$ cat config.mk
export PLATFORM = asap7
export DESIGN_NAME = div_avg_mc
export DESIGN_NICKNAME = d
export VERILOG_FILES = /design/src/rtl/div_avg_pkg.sv /design/src/rtl/div_avg_lane.sv /design/src/rtl/div_avg_mc.sv
export SDC_FILE = /design/constraint.sdc
export NUM_CORES = 2
export LEC_CHECK = 0
export BUFFER_PORTS_ARGS = -buffer_cell BUFx2_ASAP7_75t_R
export CORE_ASPECT_RATIO = 0.8
export CORE_MARGIN = 1
export CORE_UTILIZATION = 40
export CORNER = WC
export DETAILED_ROUTE_END_ITERATION = 12
export GPL_TIMING_DRIVEN = 1
export PLACE_DENSITY_LB_ADDON = 0.12
export REMOVE_ABC_BUFFERS = 1
export SYNTH_ARGS = -nofsm -noshare
export SYNTH_HDL_FRONTEND = slang
export SYNTH_SLANG_ARGS = --single-unit
$ cat constraint.sdc
# times in ps, capacitances in fF
create_clock -name clk -period 3920 [get_ports clk]
set_clock_uncertainty 20 [all_clocks]
set_input_delay 392 -clock clk [delete_from_list [all_inputs] [get_ports clk]]
set_output_delay 392 -clock clk [all_outputs]
set_load 1 [all_outputs]
$ cat src/rtl/div_avg_pkg.sv
// Shared constants and helpers for the multi-channel averaging divider.
package div_avg_pkg;

  // Reciprocal fractional shift the R constants below are scaled for
  localparam int SH = 20;

  // Width of a reciprocal constant (R1 = 2^20 needs 21 bits)
  localparam int RW = 21;

  // Reciprocals of the kernel areas 1, 9, 25 and 49, scaled by 2^SH
  localparam logic [RW-1:0] R1 = 21'd1048576;
  localparam logic [RW-1:0] R3 = 21'd116508;
  localparam logic [RW-1:0] R5 = 21'd41943;
  localparam logic [RW-1:0] R7 = 21'd21400;

  // Kernel size select encoding
  localparam logic [1:0] KSZ_1 = 2'b00;
  localparam logic [1:0] KSZ_3 = 2'b01;
  localparam logic [1:0] KSZ_5 = 2'b10;
  localparam logic [1:0] KSZ_7 = 2'b11;

  // Map a kernel select code to its scaled reciprocal
  function automatic logic [RW-1:0] f_recip(input logic [1:0] ksz_sel);
    logic [RW-1:0] r;
    case (ksz_sel)
      KSZ_1:   r = R1;
      KSZ_3:   r = R3;
      KSZ_5:   r = R5;
      default: r = R7;
    endcase
    return r;
  endfunction

endpackage

$ cat src/rtl/div_avg_lane.sv
// One channel of the averaging divider: multiply by the reciprocal,
// round to nearest, then clamp to the output width.
module div_avg_lane
  import div_avg_pkg::*;
#(
  parameter int SW = 16,
  parameter int DW = 8,
  parameter int SH = 20
) (
  input  logic          clk,
  input  logic          rst,
  input  logic [SW-1:0] din,
  input  logic [RW-1:0] recip,
  input  logic          valid,
  output logic [DW-1:0] dout,
  output logic          sat
);

  localparam int PW = SW + RW;
  localparam int QW = PW - SH + 1;
  localparam logic [QW-1:0] MAXV = QW'((1 << DW) - 1);
  localparam logic [PW:0] HALF = (PW + 1)'(1) << (SH - 1);

  logic [PW-1:0] prod;
  logic [PW:0]   rounded;
  logic [QW-1:0] quot;
  logic          over;

  // Second stage: full-precision product of the sum and the reciprocal
  always_ff @(posedge clk or posedge rst) begin
    if (rst) prod <= '0;
    else     prod <= din * recip;
  end

  // Add one half LSB of the quotient and drop the fraction bits
  always_comb begin
    rounded = {1'b0, prod} + HALF;
    quot    = rounded[PW:SH];
    over    = (quot > MAXV);
  end

  // Third stage: clamp and zero the result outside active line beats
  always_ff @(posedge clk or posedge rst) begin
    if (rst) begin
      dout <= '0;
      sat  <= 1'b0;
    end else begin
      dout <= !valid ? '0 : (over ? '1 : quot[DW-1:0]);
      sat  <= valid & over;
    end
  end

endmodule

$ cat src/rtl/div_avg_mc.sv
// Multi-channel averaging divider placed after the 2-D window summer.
// Divides each packed window sum by the per-frame kernel area with
// rounding and saturation; syncs are delayed to match the 3-cycle pipe.
module div_avg_mc
  import div_avg_pkg::*;
#(
  parameter int CH = 3,
  parameter int SW = 16,
  parameter int DW = 8,
  parameter int SH = 20
) (
  input  logic             clk,
  input  logic             rst,
  input  logic [1:0]       ksz_sel,
  input  logic             din_vsync,
  input  logic             din_hsync,
  input  logic [CH*SW-1:0] din,
  output logic             dout_vsync,
  output logic             dout_hsync,
  output logic [CH*DW-1:0] dout,
  output logic             dout_ovf,
  output logic             frame_ovf
);

  logic             vsync_s1, hsync_s1;
  logic             vsync_s2, hsync_s2;
  logic [CH*SW-1:0] din_s1;
  logic [RW-1:0]    recip_s1;
  logic [1:0]       ksz_act;
  logic             vsync_rise;
  logic             dout_vsync_d;
  logic             out_vsync_rise;
  logic [CH-1:0]    sat;

  assign vsync_rise     = din_vsync & ~vsync_s1;
  assign out_vsync_rise = dout_vsync & ~dout_vsync_d;
  assign dout_ovf       = |sat;

  // First stage: capture inputs and latch the kernel at each frame start;
  // a beat coinciding with the frame start already uses the new kernel
  always_ff @(posedge clk or posedge rst) begin
    if (rst) begin
      vsync_s1 <= 1'b0;
      hsync_s1 <= 1'b0;
      din_s1   <= '0;
      ksz_act  <= KSZ_3;
      recip_s1 <= R3;
    end else begin
      vsync_s1 <= din_vsync;
      hsync_s1 <= din_hsync;
      din_s1   <= din;
      if (vsync_rise) begin
        ksz_act  <= ksz_sel;
        recip_s1 <= f_recip(ksz_sel);
      end else begin
        recip_s1 <= f_recip(ksz_act);
      end
    end
  end

  // Carry the syncs alongside the second and third lane stages
  always_ff @(posedge clk or posedge rst) begin
    if (rst) begin
      vsync_s2     <= 1'b0;
      hsync_s2     <= 1'b0;
      dout_vsync   <= 1'b0;
      dout_hsync   <= 1'b0;
      dout_vsync_d <= 1'b0;
    end else begin
      vsync_s2     <= vsync_s1;
      hsync_s2     <= hsync_s1;
      dout_vsync   <= vsync_s2;
      dout_hsync   <= hsync_s2;
      dout_vsync_d <= dout_vsync;
    end
  end

  // Sticky per-frame overflow; a saturated beat wins over the frame clear
  always_ff @(posedge clk or posedge rst) begin
    if (rst)                 frame_ovf <= 1'b0;
    else if (dout_ovf)       frame_ovf <= 1'b1;
    else if (out_vsync_rise) frame_ovf <= 1'b0;
  end

  for (genvar g = 0; g < CH; g++) begin : g_lane
    div_avg_lane #(
      .SW(SW),
      .DW(DW),
      .SH(SH)
    ) u_lane (
      .clk  (clk),
      .rst  (rst),
      .din  (din_s1[g*SW +: SW]),
      .recip(recip_s1),
      .valid(hsync_s2),
      .dout (dout[g*DW +: DW]),
      .sat  (sat[g])
    );
  end

endmodule

$ cat asap7_excerpts/config.mk
# From asap7/config.mk (excerpt)
# A value set with ?= is a default, which the design's own settings replace.
export DONT_USE_CELLS          = *x1p*_ASAP7* *xp*_ASAP7*
export DONT_USE_CELLS          += SDF* ICG*
export IO_PLACER_H             ?= M4
export IO_PLACER_V             ?= M5
export PLACE_DENSITY ?= 0.60
export MIN_ROUTING_LAYER       ?= M2
export MIN_CLK_ROUTING_LAYER   ?= M4
export MAX_ROUTING_LAYER       ?= M7
$ cat asap7_excerpts/tech.lef
# From asap7/lef/asap7_tech_1x_201209.lef (excerpt)
LAYER M2
  TYPE ROUTING ;
  DIRECTION HORIZONTAL ;
  WIDTH 0.018 ;
  PITCH 0.045 0.036 ;
END M2
LAYER M3
  TYPE ROUTING ;
  DIRECTION VERTICAL ;
  PITCH 0.036 ;
  WIDTH 0.018 ;
END M3
LAYER M4
  TYPE ROUTING ;
  DIRECTION HORIZONTAL ;
  PITCH 0.048 ;
  WIDTH 0.024 ;
END M4
LAYER M5
  TYPE ROUTING ;
  DIRECTION VERTICAL ;
  PITCH 0.048 ;
  WIDTH 0.024 ;
END M5
LAYER M6
  TYPE ROUTING ;
  DIRECTION HORIZONTAL ;
  PITCH 0.064 ;
  WIDTH 0.032 ;
END M6
LAYER M7
  TYPE ROUTING ;
  DIRECTION VERTICAL ;
  PITCH 0.064 ;
  WIDTH 0.032 ;
  TYPE ROUTING ;
  DIRECTION VERTICAL ;
END M7
# From asap7/lef/asap7sc7p5t_28_R_1x_220121a.lef (excerpt)
SITE asap7sc7p5t
  CLASS CORE ;
  SIZE 0.054 BY 0.270 ;
END asap7sc7p5t
$ cat asap7_excerpts/setRC.tcl
# From asap7/setRC.tcl (excerpt)
# Resistance in kohm and capacitance in fF, per um of wire. Final timing uses extracted values instead.
set_layer_rc -layer M2 -resistance 4.62311E-02 -capacitance 1.84542E-01
set_layer_rc -layer M3 -resistance 3.63251E-02 -capacitance 1.53955E-01
set_layer_rc -layer M4 -resistance 2.03083E-02 -capacitance 1.89434E-01
set_layer_rc -layer M5 -resistance 1.93005E-02 -capacitance 1.71593E-01
set_layer_rc -layer M6 -resistance 1.18619E-02 -capacitance 1.76146E-01
set_layer_rc -layer M7 -resistance 1.25311E-02 -capacitance 1.47030E-01
set_wire_rc -signal -resistance 3.23151E-02 -capacitance 1.73323E-01
set_wire_rc -clock -resistance 5.13971E-02 -capacitance 1.44549E-01
$ cat asap7_excerpts/cells.lib
/* An excerpt, not the whole library; the values are those that the flow read. Cells: for some kinds
   of gate, the type with the most instances after synthesis. It also covers part of the worst setup
   path after synthesis. Delay tables are given for some arcs of that path, cut to the rows and
   columns near its slews and loads. Units and nominal conditions, the same in each file, are given
   once. Everything else is left out. */
/* asap7/lib/NLDM/asap7sc7p5t_INVBUF_RVT_SS_nldm_220122.lib.gz */
library (asap7sc7p5t_INVBUF_RVT_SS_nldm_211120) {
  delay_model : table_lookup;
  capacitive_load_unit (1,ff);
  leakage_power_unit : "1pW";
  time_unit : "1ps";
  voltage_unit : "1V";
  input_threshold_pct_fall : 50;
  input_threshold_pct_rise : 50;
  nom_temperature : 100;
  nom_voltage : 0.63;
  output_threshold_pct_fall : 50;
  output_threshold_pct_rise : 50;
  slew_lower_threshold_pct_fall : 10;
  slew_lower_threshold_pct_rise : 10;
  slew_upper_threshold_pct_fall : 90;
  slew_upper_threshold_pct_rise : 90;
  operating_conditions (PVT_0P63V_100C) {
    process : 1;
    temperature : 100;
    voltage : 0.63;
  }
  lu_table_template (delay_template_7x7_x1) {
    variable_1 : input_net_transition;
    variable_2 : total_output_net_capacitance;
  }
  cell (BUFx6f_ASAP7_75t_R) {
    area : 0.1458;
    pin (Y) {
      direction : output;
      function : "A";
      timing () {
        related_pin : "A";
        timing_sense : positive_unate;
        timing_type : combinational;
        cell_fall (delay_template_7x7_x1) {
          index_1 ("40, 80");
          index_2 ("5.76, 11.52");
          values ( \
            "39.0962, 44.7122", \
            "49.4843, 55.4354" \
          );
        }
      }
    }
    pin (A) {
      direction : input;
      capacitance : 1.11924;
      rise_capacitance : 1.11924;
      fall_capacitance : 1.11802;
    }
  }
  cell (INVx1_ASAP7_75t_R) {
    area : 0.04374;
    leakage_power () {
      value : 707.158;
    }
    pin (Y) {
      direction : output;
      function : "!A";
      timing () {
        related_pin : "A";
        timing_sense : negative_unate;
        timing_type : combinational;
        cell_fall (delay_template_7x7_x1) {
          index_1 ("10, 20, 40, 80");
          index_2 ("0.72, 1.44");
          values ( \
            "10.0385, 13.475", \
            "13.3213, 17.2632", \
            "17.9629, 23.5335", \
            "24.2246, 32.2549" \
          );
        }
      }
    }
    pin (A) {
      direction : input;
      capacitance : 0.578766;
      rise_capacitance : 0.578766;
      fall_capacitance : 0.578112;
    }
  }
}
/* asap7/lib/NLDM/asap7sc7p5t_OA_RVT_SS_nldm_211120.lib.gz */
library (asap7sc7p5t_OA_RVT_SS_nldm_211120) {
  lu_table_template (delay_template_7x7_x1) {
    variable_1 : input_net_transition;
    variable_2 : total_output_net_capacitance;
  }
  cell (OA31x2_ASAP7_75t_R) {
    area : 0.2187;
    pin (Y) {
      direction : output;
      function : "(A1 * B1) + (A2 * B1) + (A3 * B1)";
      timing () {
        related_pin : "A3";
        timing_sense : positive_unate;
        timing_type : combinational;
        cell_fall (delay_template_7x7_x1) {
          index_1 ("20, 40");
          index_2 ("1.44, 2.88, 5.76");
          values ( \
            "40.0733, 45.4905, 54.3112", \
            "45.467, 50.8544, 59.6839" \
          );
        }
      }
    }
    pin (A1) {
      direction : input;
      capacitance : 0.82115;
      rise_capacitance : 0.811199;
      fall_capacitance : 0.82115;
    }
    pin (A2) {
      direction : input;
      capacitance : 0.825409;
      rise_capacitance : 0.817764;
      fall_capacitance : 0.825409;
    }
    pin (A3) {
      direction : input;
      capacitance : 1.00409;
      rise_capacitance : 1.00409;
      fall_capacitance : 1.00095;
    }
    pin (B1) {
      direction : input;
      capacitance : 0.466158;
      rise_capacitance : 0.466158;
      fall_capacitance : 0.460457;
    }
  }
}
/* asap7/lib/NLDM/asap7sc7p5t_SEQ_RVT_SS_nldm_220123.lib */
library (asap7sc7p5t_SEQ_RVT_SS_nldm_220123) {
  lu_table_template (delay_template_7x7) {
    variable_1 : input_net_transition;
    variable_2 : total_output_net_capacitance;
  }
  cell (DFFASRHQNx1_ASAP7_75t_R) {
    area : 0.37908;
    pin (QN) {
      direction : output;
      function : "IQN";
      timing () {
        related_pin : "CLK";
        timing_sense : non_unate;
        timing_type : rising_edge;
        cell_fall (delay_template_7x7) {
          index_1 ("5, 10");
          index_2 ("0.72, 1.44");
          values ( \
            "80.3453, 89.6984", \
            "82.1774, 91.5516" \
          );
        }
      }
    }
    pin (CLK) {
      direction : input;
      capacitance : 0.433982;
      rise_capacitance : 0.433982;
      fall_capacitance : 0.433396;
    }
    pin (D) {
      direction : input;
      capacitance : 0.527811;
      rise_capacitance : 0.527811;
      fall_capacitance : 0.521693;
    }
    pin (RESETN) {
      direction : input;
      capacitance : 0.704025;
      rise_capacitance : 0.704025;
      fall_capacitance : 0.701066;
    }
    pin (SETN) {
      direction : input;
      capacitance : 1.02641;
      rise_capacitance : 1.02641;
      fall_capacitance : 1.0259;
    }
    ff (IQN,IQNN) {
      clear : "!SETN";
      clocked_on : "CLK";
      next_state : "!D";
      preset : "!RESETN";
    }
  }
}
/* asap7/lib/NLDM/asap7sc7p5t_SIMPLE_RVT_SS_nldm_211120.lib.gz */
library (asap7sc7p5t_SIMPLE_RVT_SS_nldm_211120) {
  lu_table_template (delay_template_7x7_x1) {
    variable_1 : input_net_transition;
    variable_2 : total_output_net_capacitance;
  }
  cell (AND4x1_ASAP7_75t_R) {
    area : 0.10206;
    pin (Y) {
      direction : output;
      function : "(A * B * C * D)";
      timing () {
        related_pin : "A";
        timing_sense : positive_unate;
        timing_type : combinational;
        cell_rise (delay_template_7x7_x1) {
          index_1 ("10, 20, 40, 80");
          index_2 ("0.72, 1.44");
          values ( \
            "40.2212, 46.7125", \
            "42.5681, 49.0651", \
            "48.3751, 54.798", \
            "58.105, 64.7437" \
          );
        }
      }
    }
    pin (A) {
      direction : input;
      capacitance : 0.553061;
      rise_capacitance : 0.552403;
      fall_capacitance : 0.553061;
    }
    pin (B) {
      direction : input;
      capacitance : 0.510941;
      rise_capacitance : 0.510941;
      fall_capacitance : 0.502132;
    }
    pin (C) {
      direction : input;
      capacitance : 0.507309;
      rise_capacitance : 0.507309;
      fall_capacitance : 0.496968;
    }
    pin (D) {
      direction : input;
      capacitance : 0.526481;
      rise_capacitance : 0.526481;
      fall_capacitance : 0.514802;
    }
  }
  cell (FAx1_ASAP7_75t_R) {
    area : 0.20412;
    pin (CON) {
      direction : output;
      function : "(!A * !B) + (!A * !CI) + (!B * !CI)";
    }
    pin (SN) {
      direction : output;
      function : "(A * B * !CI) + (A * !B * CI) + (!A * B * CI) + (!A * !B * !CI)";
      timing () {
        related_pin : "B";
        timing_sense : non_unate;
        timing_type : combinational;
        cell_fall (delay_template_7x7_x1) {
          index_1 ("10, 20, 40, 80");
          index_2 ("1.44, 2.88");
          values ( \
            "80.6763, 124.602", \
            "83.3713, 127.635", \
            "88.9363, 132.965", \
            "101.412, 144.826" \
          );
        }
      }
    }
    pin (A) {
      direction : input;
      capacitance : 1.68142;
      rise_capacitance : 1.68142;
      fall_capacitance : 1.67812;
    }
    pin (B) {
      direction : input;
      capacitance : 1.83977;
      rise_capacitance : 1.83875;
      fall_capacitance : 1.83977;
    }
    pin (CI) {
      direction : input;
      capacitance : 1.3961;
      rise_capacitance : 1.3915;
      fall_capacitance : 1.3961;
    }
  }
  cell (NAND2x1_ASAP7_75t_R) {
    area : 0.08748;
    pin (Y) {
      direction : output;
      function : "(!A) + (!B)";
      timing () {
        related_pin : "B";
        timing_sense : negative_unate;
        timing_type : combinational;
        cell_rise (delay_template_7x7_x1) {
          index_1 ("10, 20, 40");
          index_2 ("0.72, 1.44, 2.88");
          values ( \
            "13.9611, 18.9133, 28.3629", \
            "17.548, 22.3197, 31.8669", \
            "23.1055, 29.3877, 39.2225" \
          );
        }
      }
    }
    pin (A) {
      direction : input;
      capacitance : 0.924899;
      rise_capacitance : 0.924899;
      fall_capacitance : 0.89242;
    }
    pin (B) {
      direction : input;
      capacitance : 0.924444;
      rise_capacitance : 0.924352;
      fall_capacitance : 0.924444;
    }
  }
  cell (NOR2x1_ASAP7_75t_R) {
    area : 0.08748;
    leakage_power () {
      value : 1352.53;
    }
    pin (Y) {
      direction : output;
      function : "(!A * !B)";
    }
    pin (A) {
      direction : input;
      capacitance : 0.940205;
      rise_capacitance : 0.913092;
      fall_capacitance : 0.940205;
    }
    pin (B) {
      direction : input;
      capacitance : 0.955654;
      rise_capacitance : 0.955654;
      fall_capacitance : 0.953931;
    }
  }
  cell (XNOR2x2_ASAP7_75t_R) {
    area : 0.16038;
    leakage_power () {
      value : 3279.96;
    }
    pin (Y) {
      direction : output;
      function : "(A * B) + (!A * !B)";
    }
    pin (A) {
      direction : input;
      capacitance : 0.902191;
      rise_capacitance : 0.901377;
      fall_capacitance : 0.902191;
    }
    pin (B) {
      direction : input;
      capacitance : 0.858791;
      rise_capacitance : 0.858791;
      fall_capacitance : 0.773648;
    }
  }
}
* Yosys cells after proc, flatten, opt, wreduce, memory -nomap -nowiden
Cells that the tools add are included.
** Word-level totals
- Register bits :: 217
- Bits in latches :: 0
- RAM bits :: 0
- Memory bits (read-only) :: 0
- Input port bits :: 54
- Output and inout bits :: 28
- Word-level logic and storage cells :: 55
- Memories :: 0
** Cells by class
- $add $sub $neg :: 3
- Multiply operators :: 3
- Div/mod/pow operators :: 0
- $lt $le $gt $ge :: 3
- Equality and inequality tests :: 4
- Shift-type cells :: 0
- Muxes and demuxes :: 11
- Bitwise operators :: 7
- Reduce and logical (&&, ||, !) cells :: 4
** Operator list (number)
- $pmux W21 S3 :: 2
- $add A37 B20 Y38 const B :: 3
- $mul A16 B21 Y37 :: 3
- $gt A18 B8 Y1 const B :: 3
- $mux W8 :: 6
- $mux W21 :: 1
- $and A1 B1 Y1 :: 5
- $eq A2 B1 Y1 const B :: 2
- $eq A2 B2 Y1 const B :: 2
- $logic_not A2 Y1 :: 2
- $reduce_or A3 Y1 :: 1
- $mux W1 :: 2
- $not A1 Y1 :: 2
- $reduce_bool A2 Y1 :: 1

* Depth between registers and ports, before layout
- Depth after elaboration :: 4
- Gate-level depth with buffers :: 32
- Depth with buffers taken out :: 26

* Hierarchy
From an unflattened synthesis, not the netlist that was laid out.
** Second synthesis, totals
- Cells, all modules :: 4904
- Area total of the unflattened synthesis :: 538.366 um^2
** Modules (own cells, without submodules)
- div_avg_lane (g_lane[1].u_lane ...) :: instances 2, cells an instance 1589, area each 170.338 um^2, sequential area each 10.235 um^2
- div_avg_lane (g_lane[0].u_lane) :: instances 1, cells an instance 1566, area each 167.087 um^2, sequential area each 10.235 um^2
- div_avg_mc :: instances 1, cells an instance 160, area each 30.603 um^2, sequential area each 25.019 um^2

* Least setup slack after synthesis
Ideal clock, no wire load.
- Path type :: reg2reg
- Start point :: register recip_s1[14]
- End point :: register g_lane[1].u_lane.prod[29]
- Library setup time :: 34.2 ps
- Arrival time :: 1494.3 ps
- Required time :: 3865.8 ps
- Slack :: 2371.5 ps
- Stages on the path, launching flop included :: 33
- Path buffers :: 6
- Period minus slack after synthesis :: 1548.5 ps
- Cells stage by stage :: DFFASRHQNx1 -> BUFx6f -> BUFx12f -> BUFx2 -> BUFx2 -> BUFx2 -> OR2x2 -> BUFx2 -> INVx1 -> FAx1 -> OA21x2 -> OA21x2 -> OAI22x1 -> FAx1 -> INVx1 -> FAx1 -> INVx1 -> FAx1 -> INVx1 -> FAx1 -> XNOR2x2 -> AOI21x1 -> INVx1 -> OA222x2 -> AO21x1 -> AND2x2 -> MAJx2 -> NAND2x1 -> AND4x1 -> AOI21x1 -> OA31x2 -> OA21x2 -> XNOR2x2
** On the way
- Cells in the longest elaborated chain, start to end :: 1
** Ends and longest elaborated chain
- start: declaration :: RTL line div_avg_mc.sv:28 : logic [RW-1:0] recip_s1;
- start signal: assignment :: RTL line div_avg_mc.sv:54 : recip_s1 <= f_recip(ksz_sel);
- start signal: assignment :: RTL line div_avg_mc.sv:56 : recip_s1 <= f_recip(ksz_act);
- $mul A16 B21 Y37 :: RTL line div_avg_lane.sv:32 : else prod <= din * recip;
- end signal: assignment :: RTL line div_avg_lane.sv:32
- end: declaration :: RTL line div_avg_lane.sv:24 : logic [PW-1:0] prod;
No other way between the ends.
A chain may end at the register's enable or synchronous reset.

* Final worst setup path
- Start point :: register recip_s1[13]
- End point :: register g_lane[1].u_lane.prod[31]
Same word-level chain as after synthesis.

* Use of the excerpt's cells after synthesis
** Instances and area
- INVx1 :: number 877, total area 38.360 um^2
- XNOR2x2 :: number 445, total area 71.369 um^2
- NOR2x1 :: number 441, total area 38.579 um^2
- FAx1 :: number 436, total area 88.996 um^2
- DFFASRHQNx1 :: number 147, total area 55.725 um^2
- NAND2x1 :: number 100, total area 8.748 um^2
- AND4x1 :: number 21, total area 2.143 um^2
- OA31x2 :: number 5, total area 1.094 um^2
- BUFx6f :: number 4, total area 0.583 um^2
- types not in the excerpt (35) :: number 1384, total area 148.468 um^2
- total :: number 3860, total area 454.065 um^2

* Worst setup path after synthesis, arc by arc
Ideal clock, no wire load.
** Launch
- Path type :: reg2reg
- Clock arrival at the launching flip-flop :: 0.0 ps
** Arc by arc
- DFFASRHQNx1 :: arc CLK->QN, edge in and out rise->fall, input slew 0.0 ps, fanout 1, output load 1.12 fF, cell delay 83.7 ps, output arrival 83.7 ps
- BUFx6f :: arc A->Y, edge in and out fall->fall, input slew 40.5 ps, fanout 6, output load 6.94 fF, cell delay 40.4 ps, output arrival 124.0 ps
- BUFx12f :: arc A->Y, edge in and out fall->fall, input slew 19.5 ps, fanout 10, output load 9.05 fF, cell delay 30.9 ps, output arrival 154.9 ps
- BUFx2 :: arc A->Y, edge in and out fall->fall, input slew 15.7 ps, fanout 10, output load 7.67 fF, cell delay 48.8 ps, output arrival 203.7 ps
- BUFx2 :: arc A->Y, edge in and out fall->fall, input slew 44.7 ps, fanout 10, output load 6.98 fF, cell delay 56.9 ps, output arrival 260.6 ps
- BUFx2 :: arc A->Y, edge in and out fall->fall, input slew 41.7 ps, fanout 10, output load 8.08 fF, cell delay 58.8 ps, output arrival 319.4 ps
- OR2x2 :: arc B->Y, edge in and out fall->fall, input slew 46.9 ps, fanout 1, output load 0.51 fF, cell delay 43.4 ps, output arrival 362.8 ps
- BUFx2 :: arc A->Y, edge in and out fall->fall, input slew 13.7 ps, fanout 2, output load 1.97 fF, cell delay 32.4 ps, output arrival 395.2 ps
- INVx1 :: arc A->Y, edge in and out fall->rise, input slew 17.5 ps, fanout 1, output load 1.84 fF, cell delay 21.7 ps, output arrival 416.9 ps
- FAx1 :: arc B->SN, edge in and out rise->fall, input slew 30.9 ps, fanout 3, output load 2.36 fF, cell delay 114.6 ps, output arrival 531.5 ps
- OA21x2 :: arc B->Y, edge in and out fall->fall, input slew 83.0 ps, fanout 1, output load 0.54 fF, cell delay 45.0 ps, output arrival 576.5 ps
- OA21x2 :: arc A2->Y, edge in and out fall->fall, input slew 13.6 ps, fanout 1, output load 0.90 fF, cell delay 36.5 ps, output arrival 613.0 ps
- (+12 left out)
- AOI21x1 :: arc B->Y, edge in and out fall->rise, input slew 18.4 ps, fanout 2, output load 1.50 fF, cell delay 24.1 ps, output arrival 1099.3 ps
- INVx1 :: arc A->Y, edge in and out rise->fall, input slew 39.9 ps, fanout 1, output load 0.50 fF, cell delay 16.2 ps, output arrival 1115.5 ps
- OA222x2 :: arc C1->Y, edge in and out fall->fall, input slew 16.1 ps, fanout 1, output load 0.53 fF, cell delay 47.3 ps, output arrival 1162.8 ps
- AO21x1 :: arc B->Y, edge in and out fall->fall, input slew 18.2 ps, fanout 3, output load 1.23 fF, cell delay 37.8 ps, output arrival 1200.6 ps
- AND2x2 :: arc A->Y, edge in and out fall->fall, input slew 22.9 ps, fanout 1, output load 0.88 fF, cell delay 34.1 ps, output arrival 1234.7 ps
- MAJx2 :: arc C->Y, edge in and out fall->fall, input slew 12.9 ps, fanout 1, output load 0.92 fF, cell delay 41.5 ps, output arrival 1276.2 ps
- NAND2x1 :: arc B->Y, edge in and out fall->rise, input slew 19.2 ps, fanout 2, output load 1.06 fF, cell delay 19.6 ps, output arrival 1295.8 ps
- AND4x1 :: arc A->Y, edge in and out rise->rise, input slew 27.7 ps, fanout 2, output load 1.41 fF, cell delay 51.0 ps, output arrival 1346.8 ps
- AOI21x1 :: arc A2->Y, edge in and out rise->fall, input slew 32.7 ps, fanout 2, output load 1.77 fF, cell delay 22.5 ps, output arrival 1369.3 ps
- OA31x2 :: arc A3->Y, edge in and out fall->fall, input slew 30.9 ps, fanout 3, output load 1.86 fF, cell delay 44.6 ps, output arrival 1413.9 ps
- OA21x2 :: arc A2->Y, edge in and out fall->fall, input slew 22.6 ps, fanout 1, output load 0.77 fF, cell delay 38.6 ps, output arrival 1452.5 ps
- XNOR2x2 :: arc B->Y, edge in and out fall->rise, input slew 14.6 ps, fanout 1, output load 0.53 fF, cell delay 41.9 ps, output arrival 1494.3 ps
** End of the path
- Arrival time :: 1494.3 ps
- Required time :: 3865.8 ps
- Slack :: 2371.5 ps

==> results by group <==
Worst setup path
  – Worst R2R Setup Slack: 2227 ps
  – Crit Path Max Fanout: 51
  – Crit path DAT: 1770 ps
  – Critical Path Max Stage Delay: 136 ps
  – Most frequent CP cell: FAx1
  – Critical path class: reg2reg
  – Crit start category: register
  – Critical path capture point type: register
  – Worst path slowest cell: FAx1
  – R2R Path Start: recip_s1[13]
  – WP data required: 3997 ps
  – Worst flop-to-flop path endpoint: g_lane[1].u_lane.prod[31]
  – Worst Reg-to-Reg Cells: 27

Synth
  – Syn_area_per_cell: 0.1176 µm²
  – Distinct cell type count after synthesis: 44
  – Mapped cell area: 454.1 µm²
  – Sequential area share after synthesis: 0.1227
  – Synth area leaders: FAx1, XNOR2x2, DFFASRHQNx1
  – Top-count cell post-synth: INVx1
  – YS warnings: 1
  – Area share of the largest cell type after synthesis: 0.1960
  – Synth Register Bits: 147
  – Predominant post-synthesis flop cell: DFFASRHQNx1
  – Top cells by count, synth: INVx1, XNOR2x2, NOR2x1, FAx1, OR2x2
  – Gate Count Post-Synth: 3860
  – Post-synth ARST share: 1.000
  – Post-synth top area cell: FAx1

Floorplanning
  – Initial Util: 0.4025
  – I/O Pins: 82
  – Chip height: 32.13 µm
  – Die width: 39.67 µm
  – Core ar.: 1128 µm²
  – Std cell rows: 111
  – Die ar.: 1275 µm²

Detailed routing
  – Drt first pass iters: 6
  – DRC Markers: 0
  – Total wire length: 10.51 mm
  – Vias: 29.94k
  – Drt wl/cell: 2.455 µm
  – Vias per cell: 6.996
  – Drt initial violations: 689
  – Antenna Nets Post-Route: 0

Clocking
  – CTS Buffer Depth: 2
  – # resized after CTS: 0
  – CTS sink count: 147
  – Clk Tree Root Cell: BUFx8
  – Clock transition at path regs: 22 ps
  – CTS tree: done
  – H-tree levels: 4
  – Hold-fix buffers, CTS: 0
  – CTS Buf Count: 17
  – Worst skew pair latency: 127 ps
  – Post-CTS Setup Bufs: 0

Global route
  – Vias in the first global route: 27.23k
  – Total GRT Usage: 0.1012
  – Pin count of the biggest net entering global routing: 58
  – Global-route wire length before repair: 15.98 mm
  – Overflow after GRT: 0

Place
  – IO Port Bufs: 81
  – Final GP Congestion: 0.6029
  – Post-DP Area: 465.8 µm²
  – Post-DP HPWL: 8.706 mm

STA
  – Final Max Tran Viols: 0
  – RSZ-0062 raised after global routing: false
  – Rel. slew slack: 0.1768
  – Final Hold Violating Endpoints: 0
  – Final period utilization: 0.4319
  – Setup violators final: 0
  – Highest clock rate: 0.5906 GHz
  – Slew @ Worst Pin: 263.4 ps
  – Post-Route Setup TNS: 0 ps
  – Min Tclk post-route: 1693 ps

Cells and area
  – Layout fillers: 6076
  – Area delta synth->final: 4.364%
  – Final instance area: 473.9 µm²
  – Multi-input logic area: 346.4 µm²
  – Register Area: 55.72 µm²
  – N_diodes: 0
  – Fraction of layout cells with a size suffix above 1: 0.3389
  – Final nets: 4478

Worst hold path
  – Hold Path Class: reg2reg
  – Hold depth: 1
  – Worst Hold Path EP: dout_vsync
  – Hold Path Origin: vsync_s2

Run status
  – Status: complete, no violations

Flow run
  – Maxcap violations: 0
==> area by class of cell <==
| cell class | instances | share of cell area |
|---|---|---|
| Inverter | 877 | 0.08104 |
| Clock buffer | 19 | 0.01206 |
| Tap cell | 278 | 0.01711 |
| Tie cell | 147 | 0.01357 |
| Sequential cell | 147 | 0.1176 |
| Timing Repair Buffer | 140 | 0.02264 |
| Multi-Input combinational cell | 2658 | 0.7309 |
| Clock inverter | 13 | 0.005046 |
==> layer usage <==
layer,part of all wire,up-vias,track usage,routed length (µm)
M6,0,0,0,0
M5,0.0089,0,0.01215,94
M7,0,-,0,0
M4,0.078,70,0.02218,818
M3,0.45,1333,0.1843,4774
M1,-,10720,-,-
M2,0.46,17810,0.2779,4819
==> per-stage QoR <==
step | utilization | instances | hold WS (ps) | setup WS [ps]
floorplan | - | 3829 | 47.23 | 1796
global placement | 0.4129 | 4247 | 47.74 | 2279
detailed placement | 0.4129 | 4247 | 48.51 | 2255
CTS | 0.4201 | 4279 | 48.37 | 2247
global route | 0.4201 | 4279 | 50.03 | 2160
finish | 0.4201 | 4279 | 47.95 | 2227
==> placed cells by master, fill, tap and decap left out, types with 7 or more instances in the layout <==
master | synthesis | final
AOI21x1 | 54 | 54
OR3x1 | 142 | 142
BUFx2 | 164 | 122
XOR2x2 | 151 | 151
OAI22x1 | 7 | 7
NOR2x1 | 441 | 441
INVx1 | 877 | 876
AND2x2 | 105 | 105
AND3x1 | 45 | 45
BUFx3 | 6 | 9
MAJx2 | 155 | 155
AO21x1 | 85 | 85
OAI21x1 | 38 | 38
OA211x2 | 11 | 11
NAND2x1 | 100 | 100
FAx1 | 436 | 436
OR2x2 | 206 | 206
DFFASRHQNx1 | 147 | 147
AO221x1 | 16 | 16
AO32x1 | 24 | 24
AND4x1 | 21 | 21
TIEHIx1 | 1 | 147
AO22x1 | 10 | 10
XNOR2x2 | 445 | 445
OR4x1 | 25 | 25
BUFx5 | 0 | 9
XNOR2x1 | 16 | 16
OA21x2 | 82 | 82
BUFx16f | 0 | 16
==> sequential cells by signal (all words and copies together) (netlist names), 2 cells and up <==
signal	flops
g_lane.u_lane.dout	24
recip_s1	8
g_lane.u_lane.sat	3
din_s1	48
g_lane.u_lane.prod	54
ksz_act	2
==> worst max-delay path, delay by kind of cell, from the launching register on <==
family | cells | cell delay (ps)
XOR/XNOR | 2 | 120
adder cells (fa/ha/maj) | 6 | 487
AO/OA/AOI/OAI | 9 | 352
buffers and inverters | 6 | 336
AND/OR/NAND/NOR | 4 | 175
flip-flops | 1 | 110
==> cells by family (layout without fill, tap and decap cells) <==
group	count (synthesis)	in the layout	share of synthesized area
compound gates	358	358	0.09084
xor+xnor	612	612	0.2167
fa+ha+maj	591	591	0.2408
buf+inv	1054	1049	0.1143
flops	147	147	0.1227
other cells	1	147	0.00009633
simple gates	1097	1097	0.2145
==> how the worst max path moves through the flow <==
stage / startpoint / slack, ps / to
floorplan: recip_s1[13] / 1796 / g_lane[1].u_lane.prod[29]
global placement: recip_s1[13] / 2279 / g_lane[1].u_lane.prod[35]
detailed placement: recip_s1[13] / 2255 / g_lane[1].u_lane.prod[35]
CTS: recip_s1[13] / 2247 / g_lane[1].u_lane.prod[29]
global route: recip_s1[13] / 2160 / g_lane[1].u_lane.prod[31]
finish: recip_s1[13] / 2227 / g_lane[1].u_lane.prod[31]
Power is left out: the tool's default activity adds up to more than one toggle a clock period on the data nets, which glitch-free logic cannot reach.
